File: config.mk
export PLATFORM = ihp-sg13g2
export DESIGN_NAME = gpr_write_arbiter_flat
export DESIGN_NICKNAME = d
export VERILOG_FILES = /design/src/rtl/gpr_write_arbiter_if.sv /design/src/rtl/gpr_write_arbiter.sv /design/src/flat_wrapper.sv
export SDC_FILE = /design/constraint.sdc
export NUM_CORES = 1
export LEC_CHECK = 0
export ABC_AREA = 1
export BUFFER_PORTS_ARGS = -buffer_cell sg13g2_buf_2
export CORE_AREA = 18 18 148 151
export DETAILED_ROUTE_END_ITERATION = 8
export DIE_AREA = 0 0 166 169
export GPL_ROUTABILITY_DRIVEN = 0
export HOLD_SLACK_MARGIN = 0.1
export PLACE_DENSITY = 0.82
export SYNTH_ARGS = -nofsm -noshare
export SYNTH_HDL_FRONTEND = slang
export SYNTH_SLANG_ARGS = --single-unit
File: constraint.sdc
create_clock -name clock -period 1.4 [get_ports clock]
set_input_delay 0.14 -clock clock [delete_from_list [all_inputs] [get_ports clock]]
set_output_delay 0.14 -clock clock [all_outputs]
set_load 0.05 [all_outputs]
File: src/rtl/gpr_write_arbiter_if.sv
// Bundle of request handshakes and register-file write/merge signals for
// gpr_write_arbiter. The slave modport is the arbiter; the master modport is
// the environment (requesting units plus the register file).
interface gpr_write_arbiter_if #(
  parameter int REQUESTERS = 3
);
  logic [REQUESTERS-1:0]    req_valid;
  logic [REQUESTERS-1:0]    req_ready;
  logic [3*REQUESTERS-1:0]  req_index;
  logic [2*REQUESTERS-1:0]  req_size;
  logic [32*REQUESTERS-1:0] req_data;
  logic [2:0]               rf_read_index;
  logic [31:0]              rf_read_data;
  logic                     rf_write_enable;
  logic [2:0]               rf_write_index;
  logic [31:0]              rf_write_data;
  logic                     size_error;
  logic                     busy;

  modport master (
    output req_valid, req_index, req_size, req_data, rf_read_data,
    input  req_ready, rf_read_index, rf_write_enable, rf_write_index,
           rf_write_data, size_error, busy
  );

  modport slave (
    input  req_valid, req_index, req_size, req_data, rf_read_data,
    output req_ready, rf_read_index, rf_write_enable, rf_write_index,
           rf_write_data, size_error, busy
  );
endinterface

File: src/rtl/gpr_write_arbiter.sv
// Round-robin write-port arbiter and sub-register merge for the 8-entry GPR
// file. Three stages: arbitration (A, combinational), merge (M), write (W).
// Optional build macro GPR_ARB_BYPASS_EN: forward W's data into the M merge
// on a same-register hazard instead of stalling M for one cycle.
module gpr_write_arbiter #(
  parameter int REQUESTERS = 3
) (
  input  logic              clock,
  input  logic              reset,
  gpr_write_arbiter_if.slave bus
);

  localparam logic [1:0] SIZE_8   = 2'b00;
  localparam logic [1:0] SIZE_16  = 2'b01;
  localparam logic [1:0] SIZE_32  = 2'b10;
  localparam logic [2:0] LAST_RST = 3'(REQUESTERS - 1);

  // Architectural state
  logic [2:0]  last_q, last_d;
  logic        m_valid_q, m_valid_d;
  logic [2:0]  m_index_q, m_index_d;
  logic [1:0]  m_size_q, m_size_d;
  logic [31:0] m_data_q, m_data_d;
  logic        w_valid_q, w_valid_d;
  logic [2:0]  w_index_q, w_index_d;
  logic [31:0] w_data_q, w_data_d;
  logic        size_error_q, size_error_d;

  // Combinational helpers
  logic                  grant_found_s;
  logic [2:0]            grant_idx_s;
  logic [2:0]            sel_index_s;
  logic [1:0]            sel_size_s;
  logic [31:0]           sel_data_s;
  logic [2:0]            m_phys_s;
  logic                  same_reg_s;
  logic                  m_stall_s;
  logic                  m_advance_s;
  logic                  accept_s;
  logic [31:0]           old_s;
  logic [31:0]           merged_s;
  logic [REQUESTERS-1:0] ready_s;

  // Round-robin search: first valid source starting after the last winner.
  always_comb begin
    logic [7:0] valid8_v;
    logic [3:0] cand_v;
    logic       hit_v;
    valid8_v      = 8'(bus.req_valid);
    grant_found_s = 1'b0;
    grant_idx_s   = 3'd0;
    for (int k = 1; k <= REQUESTERS; k++) begin
      cand_v = {1'b0, last_q} + 4'(k);
      cand_v = (cand_v >= 4'(REQUESTERS)) ? (cand_v - 4'(REQUESTERS)) : cand_v;
      hit_v  = ~grant_found_s & valid8_v[cand_v[2:0]];
      grant_idx_s   = hit_v ? cand_v[2:0] : grant_idx_s;
      grant_found_s = grant_found_s | hit_v;
    end
  end

  // Select the granted source's payload.
  always_comb begin
    sel_index_s = 3'd0;
    sel_size_s  = 2'b00;
    sel_data_s  = 32'd0;
    for (int s = 0; s < REQUESTERS; s++) begin
      sel_index_s = (3'(s) == grant_idx_s) ? bus.req_index[3*s +: 3]  : sel_index_s;
      sel_size_s  = (3'(s) == grant_idx_s) ? bus.req_size[2*s +: 2]   : sel_size_s;
      sel_data_s  = (3'(s) == grant_idx_s) ? bus.req_data[32*s +: 32] : sel_data_s;
    end
  end

  // M-stage physical index, hazard detection and sub-register merge.
  always_comb begin
    m_phys_s   = ((m_size_q == SIZE_8) && m_index_q[2]) ? {1'b0, m_index_q[1:0]} : m_index_q;
    same_reg_s = m_valid_q & w_valid_q & (w_index_q == m_phys_s);
`ifdef GPR_ARB_BYPASS_EN
    old_s      = same_reg_s ? w_data_q : bus.rf_read_data;
    m_stall_s  = 1'b0;
`else
    old_s      = bus.rf_read_data;
    m_stall_s  = same_reg_s;
`endif
    m_advance_s = m_valid_q & ~m_stall_s;
    case (m_size_q)
      SIZE_32: merged_s = m_data_q;
      SIZE_16: merged_s = {old_s[31:16], m_data_q[15:0]};
      SIZE_8:  merged_s = m_index_q[2] ? {old_s[31:16], m_data_q[7:0], old_s[7:0]}
                                       : {old_s[31:8], m_data_q[7:0]};
      default: merged_s = old_s;
    endcase
  end

  // Grant only while out of reset and M can take a new request.
  always_comb begin
    accept_s = reset & grant_found_s & (~m_valid_q | m_advance_s);
    for (int s = 0; s < REQUESTERS; s++) begin
      ready_s[s] = accept_s & (grant_idx_s == 3'(s));
    end
  end

  // Next-state for pointer and pipeline stages; reserved size never loads W.
  always_comb begin
    last_d = accept_s ? grant_idx_s : last_q;
    if (accept_s) begin
      m_valid_d = 1'b1;
      m_index_d = sel_index_s;
      m_size_d  = sel_size_s;
      m_data_d  = sel_data_s;
    end else begin
      m_valid_d = m_valid_q & m_stall_s;
      m_index_d = m_index_q;
      m_size_d  = m_size_q;
      m_data_d  = m_data_q;
    end
    w_valid_d    = m_advance_s & (m_size_q != 2'b11);
    w_index_d    = w_valid_d ? m_phys_s : w_index_q;
    w_data_d     = w_valid_d ? merged_s : w_data_q;
    size_error_d = m_advance_s & (m_size_q == 2'b11);
  end

  // State registers; reset discards any in-flight request.
  always_ff @(posedge clock or negedge reset) begin
    if (!reset) begin
      last_q       <= LAST_RST;
      m_valid_q    <= 1'b0;
      m_index_q    <= 3'd0;
      m_size_q     <= 2'b00;
      m_data_q     <= 32'd0;
      w_valid_q    <= 1'b0;
      w_index_q    <= 3'd0;
      w_data_q     <= 32'd0;
      size_error_q <= 1'b0;
    end else begin
      last_q       <= last_d;
      m_valid_q    <= m_valid_d;
      m_index_q    <= m_index_d;
      m_size_q     <= m_size_d;
      m_data_q     <= m_data_d;
      w_valid_q    <= w_valid_d;
      w_index_q    <= w_index_d;
      w_data_q     <= w_data_d;
      size_error_q <= size_error_d;
    end
  end

  assign bus.req_ready       = ready_s;
  assign bus.rf_read_index   = m_valid_q ? m_phys_s : 3'd0;
  assign bus.rf_write_enable = w_valid_q;
  assign bus.rf_write_index  = w_index_q;
  assign bus.rf_write_data   = w_data_q;
  assign bus.size_error      = size_error_q;
  assign bus.busy            = m_valid_q | w_valid_q;

endmodule

File: src/flat_wrapper.sv
// flat-port wrapper written by rule: the top's interface ports become plain ports
module gpr_write_arbiter_flat 
#(
  parameter int REQUESTERS = 3
)
  (clock, reset, bus_req_valid, bus_req_index, bus_req_size, bus_req_data, bus_rf_read_data, bus_req_ready, bus_rf_read_index, bus_rf_write_enable, bus_rf_write_index, bus_rf_write_data, bus_size_error, bus_busy);
  gpr_write_arbiter_if #(.REQUESTERS(REQUESTERS)) bus_i ();
  input  logic clock;
  input  logic reset;
  input wire logic [$bits(bus_i.req_valid)-1:0] bus_req_valid;
  input wire logic [$bits(bus_i.req_index)-1:0] bus_req_index;
  input wire logic [$bits(bus_i.req_size)-1:0] bus_req_size;
  input wire logic [$bits(bus_i.req_data)-1:0] bus_req_data;
  input wire logic [$bits(bus_i.rf_read_data)-1:0] bus_rf_read_data;
  output wire logic [$bits(bus_i.req_ready)-1:0] bus_req_ready;
  output wire logic [$bits(bus_i.rf_read_index)-1:0] bus_rf_read_index;
  output wire logic [$bits(bus_i.rf_write_enable)-1:0] bus_rf_write_enable;
  output wire logic [$bits(bus_i.rf_write_index)-1:0] bus_rf_write_index;
  output wire logic [$bits(bus_i.rf_write_data)-1:0] bus_rf_write_data;
  output wire logic [$bits(bus_i.size_error)-1:0] bus_size_error;
  output wire logic [$bits(bus_i.busy)-1:0] bus_busy;
  assign bus_i.req_valid = bus_req_valid;
  assign bus_i.req_index = bus_req_index;
  assign bus_i.req_size = bus_req_size;
  assign bus_i.req_data = bus_req_data;
  assign bus_i.rf_read_data = bus_rf_read_data;
  assign bus_req_ready = bus_i.req_ready;
  assign bus_rf_read_index = bus_i.rf_read_index;
  assign bus_rf_write_enable = bus_i.rf_write_enable;
  assign bus_rf_write_index = bus_i.rf_write_index;
  assign bus_rf_write_data = bus_i.rf_write_data;
  assign bus_size_error = bus_i.size_error;
  assign bus_busy = bus_i.busy;
  gpr_write_arbiter #(.REQUESTERS(REQUESTERS)) u_core (.clock(clock), .reset(reset), .bus(bus_i));
endmodule
==> metrics.txt, run 1 <==
WP data arrival=1.63 ns; H-tree Lvls=4; Area growth syn-to-layout=59.2%; HP Start=bus_req_data[62]; Metal2 usage=0.384; Ys Warns=1; worst-skew pair later-pin latency=0.34 ns; clk slew on worst S/H paths=0.04 ns; fraction of layout cells with a size suffix above 1=0.336; # port buffers=191; VDD IR-drop max=16.5 mV; final WL=33.0 mm; HP Class=in -> reg; failing checks=max-fanout violations, negative setup slack; Largest stage delay, worst path=0.25 ns; total number of vias=6,488; root buffer cell=buf_4; largest net degree at the start of global routing=17; WS Path Type=reg -> out; crit path max fanout=7; Flop pwr share=0.329; first-pass GRT wire length=43.1 mm; CP Capture Type=output pin; initial antenna violation count=0; tap cells=0; grt ovf=0; Max Cap Viol=0; Final WS setup=-0.367 ns; commonest non-fill, non-tap cells in the layout=200 x buf_2, 179 x nand2_1, 115 x dlygate4sd3_1; Leak=359 nW; Final Hold Viols=0; final setup fails=41; Post-Syn Instances=591; highest-delay cell along the critical path=dfrbpq_2; Row Count=34; Clock Sinks=77; I/O pin cnt=192; Relative slew margins=0.827; initial core utilization=0.513; dpl hpwl=18.7 mm; crit path cell chain=buf_1 > xnor2_1 > buf_2 > inv_2 > nor2b_2 > nor2b_2 > nand2_2 > buf_8 > nor3_2 > buf_8; Net Sw Power=6.12 mW; # DRC=0; Period minus WS final=1.77 ns; max-fanout violation count=1; grt Metal3 use=0.166; final-report max-slew violation count=0; core area=16,700 um^2; full die area=28,100 um^2; DR iter-0 viols=651; Via-to-Cell Ratio=6.57; Switching Share=0.396; fin crit share=1.26; Critical Path RT=1.26 ns; cell-internal power=9.35 mW; Yosys cell types=30; most common cell after layout, fill and taps aside=buf_2; CTS buffer count=17; CTS tree=done; diode count=0; R2R Setup Slk=-0.32 ns; Crit path max-delay family=buffers and inverters; RR Startpoint=u_core.last_q[1]; RR Endpoint=u_core.m_data_q[16]; startpoint type of the worst setup path=flip-flop; Worst Hold Slack=0.108 ns; Power Density=1140 nW/um^2; worst path bufs/invs=5; Clock Tree Buf Depth=2; status=finished, violations left; Die Y-Extent=169 um; worst-margin pin slew=0.433 ns; gr usage total=0.139; syn avg cell area=14.5 um^2; setup repair after global routing missed its margin=yes; Mapped Nets=739; vias in the first global route=5,821; Detail Route Antenna Nets=0; drt first pass iters=5; post-DR wirelength/cell=33.4 um; Post-Route Setup TNS=-10.98 ns; post-synthesis sequential area ratio=0.441; Nets=1,135; Hold EP=u_core.m_data_q[30]; Die Wd=166 um; Synth Flop Type=dfrbpq_1; Layout Skew=0.00722 ns; mapped cell area=8550 um^2; GR Util Metal4=0.0407; grt peak-use layer=Metal2; Hold Path Stages=5; Fmax=0.566 GHz; register bit total from synthesis=77; logic gate share of total power=0.574; clock power share=0.096; Worst Reg-to-Reg Cells=13
## metal layers
metal | routed length (um) | vias to the layer above
Metal2 | 15500 | 2997
Metal5 | 46 | -
Metal4 | 5830 | 17
Metal3 | 11600 | 702
Metal1 | - | 2772
## power by group through the flow
stage	Combinational [mW]	Clock (mW)	Sequential, mW
2_1_floorplan	4.11	0	5.67
3_3_place_gp	5.79	0	5.02
3_5_place_dp	5.98	0	5.05
4_1_cts	6.82	1.45	5.03
5_1_grt	9.38	1.58	5.16
6_report	8.89	1.49	5.10
## area by class of cell
| class | instances | area, um^2 |
|---|---|---|
| Clock buffer | 17 | 392 |
| Sequential cell | 77 | 3780 |
| Multi-Input combinational cell | 448 | 4020 |
| Clock inverter | 3 | 16.3 |
| Timing Repair Buffer | 418 | 5240 |
| Fill cell | 549 | 3050 |
| Inverter | 25 | 160 |
## how the worst max path moves through the flow
stage	startpoint	end	slack, ns	depth (start not counted)
2_1_floorplan	u_core.bus.rf_write_index[1]	u_core.last_q[1]	0.03	7
3_3_place_gp	u_core.last_q[0]	u_core.m_index_q[1]	0.01	14
3_5_place_dp	u_core.last_q[0]	u_core.m_data_q[24]	-0.1	13
4_1_cts	u_core.last_q[0]	bus_req_ready[0]	-0.21	8
5_1_grt	u_core.last_q[1]	bus_req_ready[1]	-0.43	12
6_report	u_core.last_q[1]	bus_req_ready[0]	-0.37	10
## worst register-to-register path: cells and delay by family (launching register included)
family / cells / stage delay (ns)
buf+inv: 6 / 0.60
simple gates: 6 / 0.58
flops: 1 / 0.25
xor+xnor: 1 / 0.16
## cells in the mapped netlist (3+ instances only)
cell type | n | area, um^2
nor3_1 | 4 | 36.3
dfrbpq_1 | 77 | 3770
nand3_1 | 82 | 744
o21ai_1 | 58 | 526
nor2_2 | 4 | 43.5
mux2_1 | 10 | 181
buf_4 | 5 | 72.6
buf_2 | 15 | 136
inv_2 | 3 | 21.8
a21oi_1 | 4 | 36.3
buf_1 | 6 | 43.5
nand2b_1 | 26 | 236
buf_16 | 6 | 272
nor2b_1 | 3 | 27.2
nand2_2 | 26 | 283
xnor2_1 | 3 | 43.5
nand2_1 | 206 | 1500
a22oi_1 | 8 | 86.8
nor2_1 | 6 | 43.5
buf_8 | 9 | 212
inv_1 | 21 | 114
## what timing repair did
| action | CTS | global route |
|---|---|---|
| setup buffers | 13 | 19 |
| hold endpoints to repair | 61 | 0 |
| resized for setup | 41 | 74 |
| pin swaps | 5 | 45 |
| hold buffers | 115 | 0 |
| endpoints found under the setup margin | 40 | 40 |
## cell families after synthesis
family | synth area share
DFF | 0.441
buffers and inverters | 0.103
AOI/OAI and AO/OA | 0.0792
xor gates and xnor gates | 0.00679
and+or+nand+nor | 0.348
muxes | 0.0212
## flip-flops by register name, indices dropped and copies added, names as in the netlist, 2 cells and up
signal and count:
u_core.m_size_q 2, u_core.bus.rf_write_index 3, u_core.last_q 2, u_core.m_data_q 32, u_core.m_index_q 3, u_core.bus.rf_write_data 32
## through the flow
step	cell area (um^2)	worst slack [ns]	utilization	power [mW]	std cells
after floorplan	8560	0.0270	-	9.77	591
after global placement	10300	0.0132	0.616	10.8	822
after detailed placement	10300	-0.0970	0.616	11.0	822
after CTS	12900	-0.211	0.773	13.3	969
after global routing	13600	-0.427	0.817	16.1	988
final	13600	-0.367	0.817	15.5	988
No activity file was read; power rests on OpenSTA's default activity.
==> inputs of run 2 (changes only) <==
- CORE_AREA: 18 18 148 151 -> 20 20 150 153
- DIE_AREA: 0 0 166 169 -> 0 0 170 173
==> metrics.txt, run 2 (same netlist as run 1, synthesis figures left out) <==
worst-margin pin slew=0.433 ns; final setup fails=41; max-fanout violation count=1; Relative slew margins=0.827; total length of routed Metal4 wires=5.08 mm; Die Wd=170 um; vias in the first global route=5,861; Placed Instance Area=10,400 um^2; area of the multi-input gates=3930 um^2; H-tree Lvls=4; Metal2 Wirelength=15.3 mm; Area growth syn-to-layout=56.0%; Power Density=1090 nW/um^2; diode count=0; Clock Tree Buf Depth=2; crit path max fanout=7; Layout Skew=0.00676 ns; status=finished, violations left; Final WS setup=-0.390 ns; initial antenna violation count=0; dpl hpwl=19.3 mm; DR iter-0 viols=541; Fmax=0.559 GHz; startpoint type of the worst setup path=flip-flop; cell-internal power=8.79 mW; Largest stage delay, worst path=0.21 ns; Critical Path RT=1.26 ns; Final Hold Viols=0; Row Count=34; Detail Route Antenna Nets=0; Metal3 WL=11.1 mm; Worst Hold Slack=0.110 ns; drt first pass iters=5; clock power share=0.101; logic gate share of total power=0.549; dpl cells=827; largest net degree at the start of global routing=17; WS Path Type=reg -> out; Switching Share=0.394; CP Capture Type=output pin; fraction of layout cells with a size suffix above 1=0.311; design area=13,300 um^2; Die Y-Extent=173 um; failing checks=max-fanout violations, negative setup slack; root buffer cell=buf_4; core area=16,700 um^2; FF+latch area=3780 um^2; CTS buffer count=17; crit path cell chain=buf_2 > nor2_2 > buf_1 > nand2_1 > nand2_2 > nor2_2 > nand2_2 > nand2_1 > nand2_1 > nand2_2 > buf_8 > nor3_2 > buf_8; total power=14.5 mW; # port buffers=191; VDD IR-drop max=22.9 mV; most common cell after layout, fill and taps aside=buf_2; clk slew on worst S/H paths=0.03 ns; grt ovf=0; commonest non-fill, non-tap cells in the layout=211 x buf_2, 203 x nand2_1, 116 x dlygate4sd3_1; # DRC=0; highest-delay cell along the critical path=dfrbpq_2; total number of vias=6,237; Nets=1,143; post-DR wirelength/cell=31.6 um; Layout Cells excl Fill=996; final-report max-slew violation count=0; HP Class=in -> reg; Leak=363 nW; Crit path max-delay family=simple AND/OR/NAND/NOR gates; full die area=29,400 um^2; final WL=31.4 mm; setup repair after global routing missed its margin=yes; Max Cap Viol=0; Flop pwr share=0.350; Period minus WS final=1.79 ns; CTS tree=done; Clock Sinks=77; Post-Route Setup TNS=-11.59 ns; initial core utilization=0.513; gr usage total=0.138; FILL cells=586; I/O pin cnt=192; worst-skew pair later-pin latency=0.34 ns; first-pass GRT wire length=44.6 mm; worst path bufs/invs=4; WP data arrival=1.65 ns; tap cells=0; fin crit share=1.28; Net Sw Power=5.71 mW; Via-to-Cell Ratio=6.26
[run 2: cell types whose count changed in the layout (fill, tap and decap cells not counted), sizes merged]
cell | before | now
buf | 320 | 327
dlygate4sd3 | 115 | 116
[run 2: final timing paths]
path	startpoint	to	slack (ns)	depth (start not counted)
setup / recovery	u_core.last_q[1]	bus_req_ready[0]	-0.39	13
hold / removal	bus_req_data[43]	u_core.m_data_q[11]	0.11	5
setup reg to reg	u_core.last_q[1]	u_core.m_data_q[17]	-0.36	14
hold reg to reg	u_core.bus.rf_write_data[17]	u_core.bus.rf_write_data[17]	0.29	2
max in group asynchronous	reset	u_core.bus.rf_write_data[2]	0.63	4
min in group asynchronous	reset	u_core.m_data_q[14]	0.17	2
[run 2: through the flow]
step / util / setup slack, ns
after floorplan: - / 0.0270
after global placement: 0.626 / -0.00495
after global routing: 0.801 / -0.464
after detailed placement: 0.626 / -0.0551
after CTS: 0.786 / -0.211
final: 0.801 / -0.390
[run 2: power groups by stage]
stage / Clock, mW / Sequential, mW / Combinational [mW]
detailed placement: 0 / 5.05 / 6.37
CTS: 1.46 / 5.03 / 7.12
global route: 1.55 / 5.15 / 8.49
finish: 1.47 / 5.08 / 7.96
global placement: 0 / 5.02 / 6.15
floorplan: 0 / 5.67 / 4.11
[run 2: timing repair]
item | CTS | global route
resized for setup | 35 | 26
pin swaps | 30 | 23
hold endpoints to repair | 65 | 1
hold buffers | 115 | 1
setup buffers | 33 | 17
setup endpoints to repair | 39 | 49
[run 2: worst reg2reg max path, stage delays in order (launching register included)]
cell	delay (ns)
dfrbpq_2	0.21
buf_2	0.10
nor2_2	0.10
buf_1	0.10
nand2_1	0.05
nand3_1	0.08
nand2b_2	0.12
nand3_1	0.14
buf_1	0.11
buf_2	0.09
nor2_2	0.13
buf_8	0.12
buf_16	0.07
nand3_1	0.11
nand3_1	0.09
[run 2: layer usage]
layer / GRT usage / up-vias / part of all wire
Metal5: 0 / - / 0.00089
Metal4: 0.0410 / 6 / 0.16
Metal3: 0.163 / 563 / 0.35
Metal2: 0.374 / 2869 / 0.49
Metal1: - / 2799 / -
[run 2: layout make-up]
class,count,area share
Clock inverter,3,0.00122
Multi-Input combinational cell,448,0.295
Timing Repair Buffer,426,0.380
Inverter,25,0.0114
Clock buffer,17,0.0294
Sequential cell,77,0.283
==> inputs of run 3 (changes only) <==
- SKIP_CTS_REPAIR_TIMING: default -> 1
- clock period: 1.4 -> 1.8 ns (I/O delays scaled with it)
==> metrics.txt, run 3 (same netlist as run 1, synthesis figures left out) <==
initial core utilization=0.513; vias in the first global route=4,888; diode count=0; fraction of layout cells with a size suffix above 1=0.299; total power=9.82 mW; WS Path Type=reg -> out; H-tree Lvls=4; commonest non-fill, non-tap cells in the layout=206 x nand2_1, 196 x buf_2, 82 x nand3_1; Metal2 Wirelength=13.0 mm; Clock Sinks=77; status=finished, violations left; CP Capture Type=output pin; Final Hold Viols=0; final-report max-slew violation count=0; Power Density=868 nW/um^2; Die Y-Extent=173 um; Area growth syn-to-layout=32.4%; initial antenna violation count=0; gr usage total=0.104; final setup fails=0; FF+latch area=3780 um^2; Max Cap Viol=0; Nets=1,029; DR iter-0 viols=362; # port buffers=191; I/O pin cnt=192; final core occ=0.680; Largest stage delay, worst path=0.23 ns; area of the multi-input gates=3910 um^2; Leak=423 nW; HP Class=in -> reg; WP data arrival=1.54 ns; drt first pass iters=4; CP dominant cell by count=nand2_2; total number of vias=5,149; Crit path max-delay family=simple AND/OR/NAND/NOR gates; clk slew on worst S/H paths=0.03 ns; Fmax=0.583 GHz; # DRC=0; Die Wd=170 um; Row Count=34; startpoint type of the worst setup path=flip-flop; VDD IR-drop max=19.9 mV; Worst Hold Slack=0.113 ns; pre-CTS setup slack=0.114 ns; core area=16,700 um^2; crit path max fanout=8; Layout Skew=0.00507 ns; setup repair after global routing missed its margin=yes; dpl hpwl=19.3 mm; crit path cell chain=buf_2 > nand2_2 > nor2b_1 > nor2_1 > nand2_2 > nor2_2 > nand2b_2 > nand3_1 > buf_4 > nor3_2 > buf_8; Via-to-Cell Ratio=5.84; worst-margin pin slew=0.426 ns; max-fanout violation count=1; Metal3 WL=9.41 mm; tap cells=0; Post-Route Setup TNS=0 ns; Critical Path RT=1.62 ns; CTS tree=done; final WL=24.1 mm; FILL cells=819; Final WS setup=0.0844 ns; R2R Setup Slk=0.13 ns; full die area=29,400 um^2; Detail Route Antenna Nets=0; failing checks=max-fanout violations; post-DR wirelength/cell=27.3 um; highest-delay cell along the critical path=dfrbpq_2; largest net degree at the start of global routing=17; grt ovf=0; worst-skew pair later-pin latency=0.33 ns; Period minus WS final=1.72 ns; Clock Tree Buf Depth=2; root buffer cell=buf_4; total length of routed Metal4 wires=1.65 mm; Relative slew margins=0.830; fin crit share=0.953; first-pass GRT wire length=34.4 mm; most common cell after layout, fill and taps aside=nand2_1; CTS buffer count=17; worst path bufs/invs=3
[run 3: cell count changes in the layout (fill, tap and decap cells not counted), sizes merged]
cell and change:
dlygate4sd3 -76, buf -38
[run 3: power by group]
group          switching, mW  internal (mW)
registers              0.412           3.54
logic                   3.01           1.73
clock network          0.456          0.674
total                   3.87           5.95
[run 3: tightest hold or removal path: stages]
cell	delay (ns)
buf_2	0.06
nand2b_1	0.07
o21ai_1	0.05
o21ai_1	0.05
[run 3: layout make-up]
type,count,area share
Clock buffer,17,0.0346
Clock inverter,3,0.00144
Inverter,25,0.0130
Multi-Input combinational cell,448,0.345
Sequential cell,77,0.334
Timing Repair Buffer,312,0.272
[run 3: routing by layer]
layer / track usage / share of wire
Metal2: 0.282 / 0.54
Metal3: 0.146 / 0.39
Metal4: 0.00411 / 0.069
Metal5: 0 / 0.00041
[run 3: final timing paths]
check,startpoint,end,cells after the start
setup / recovery,u_core.last_q[0],bus_req_ready[0],11
hold / removal,bus_rf_read_data[26],u_core.bus.rf_write_data[26],4
setup reg to reg,u_core.last_q[1],u_core.m_data_q[31],15
hold reg to reg,u_core.bus.rf_write_data[21],u_core.bus.rf_write_data[21],2
max in group asynchronous,reset,u_core.m_data_q[25],5
min in group asynchronous,reset,u_core.m_valid_q,2
[run 3: metrics by stage]
step	instance area, um^2	cells
final	11300	882
after global routing	11300	882
after CTS	10600	842
after detailed placement	10200	822
after global placement	10200	821
after floorplan	8550	591
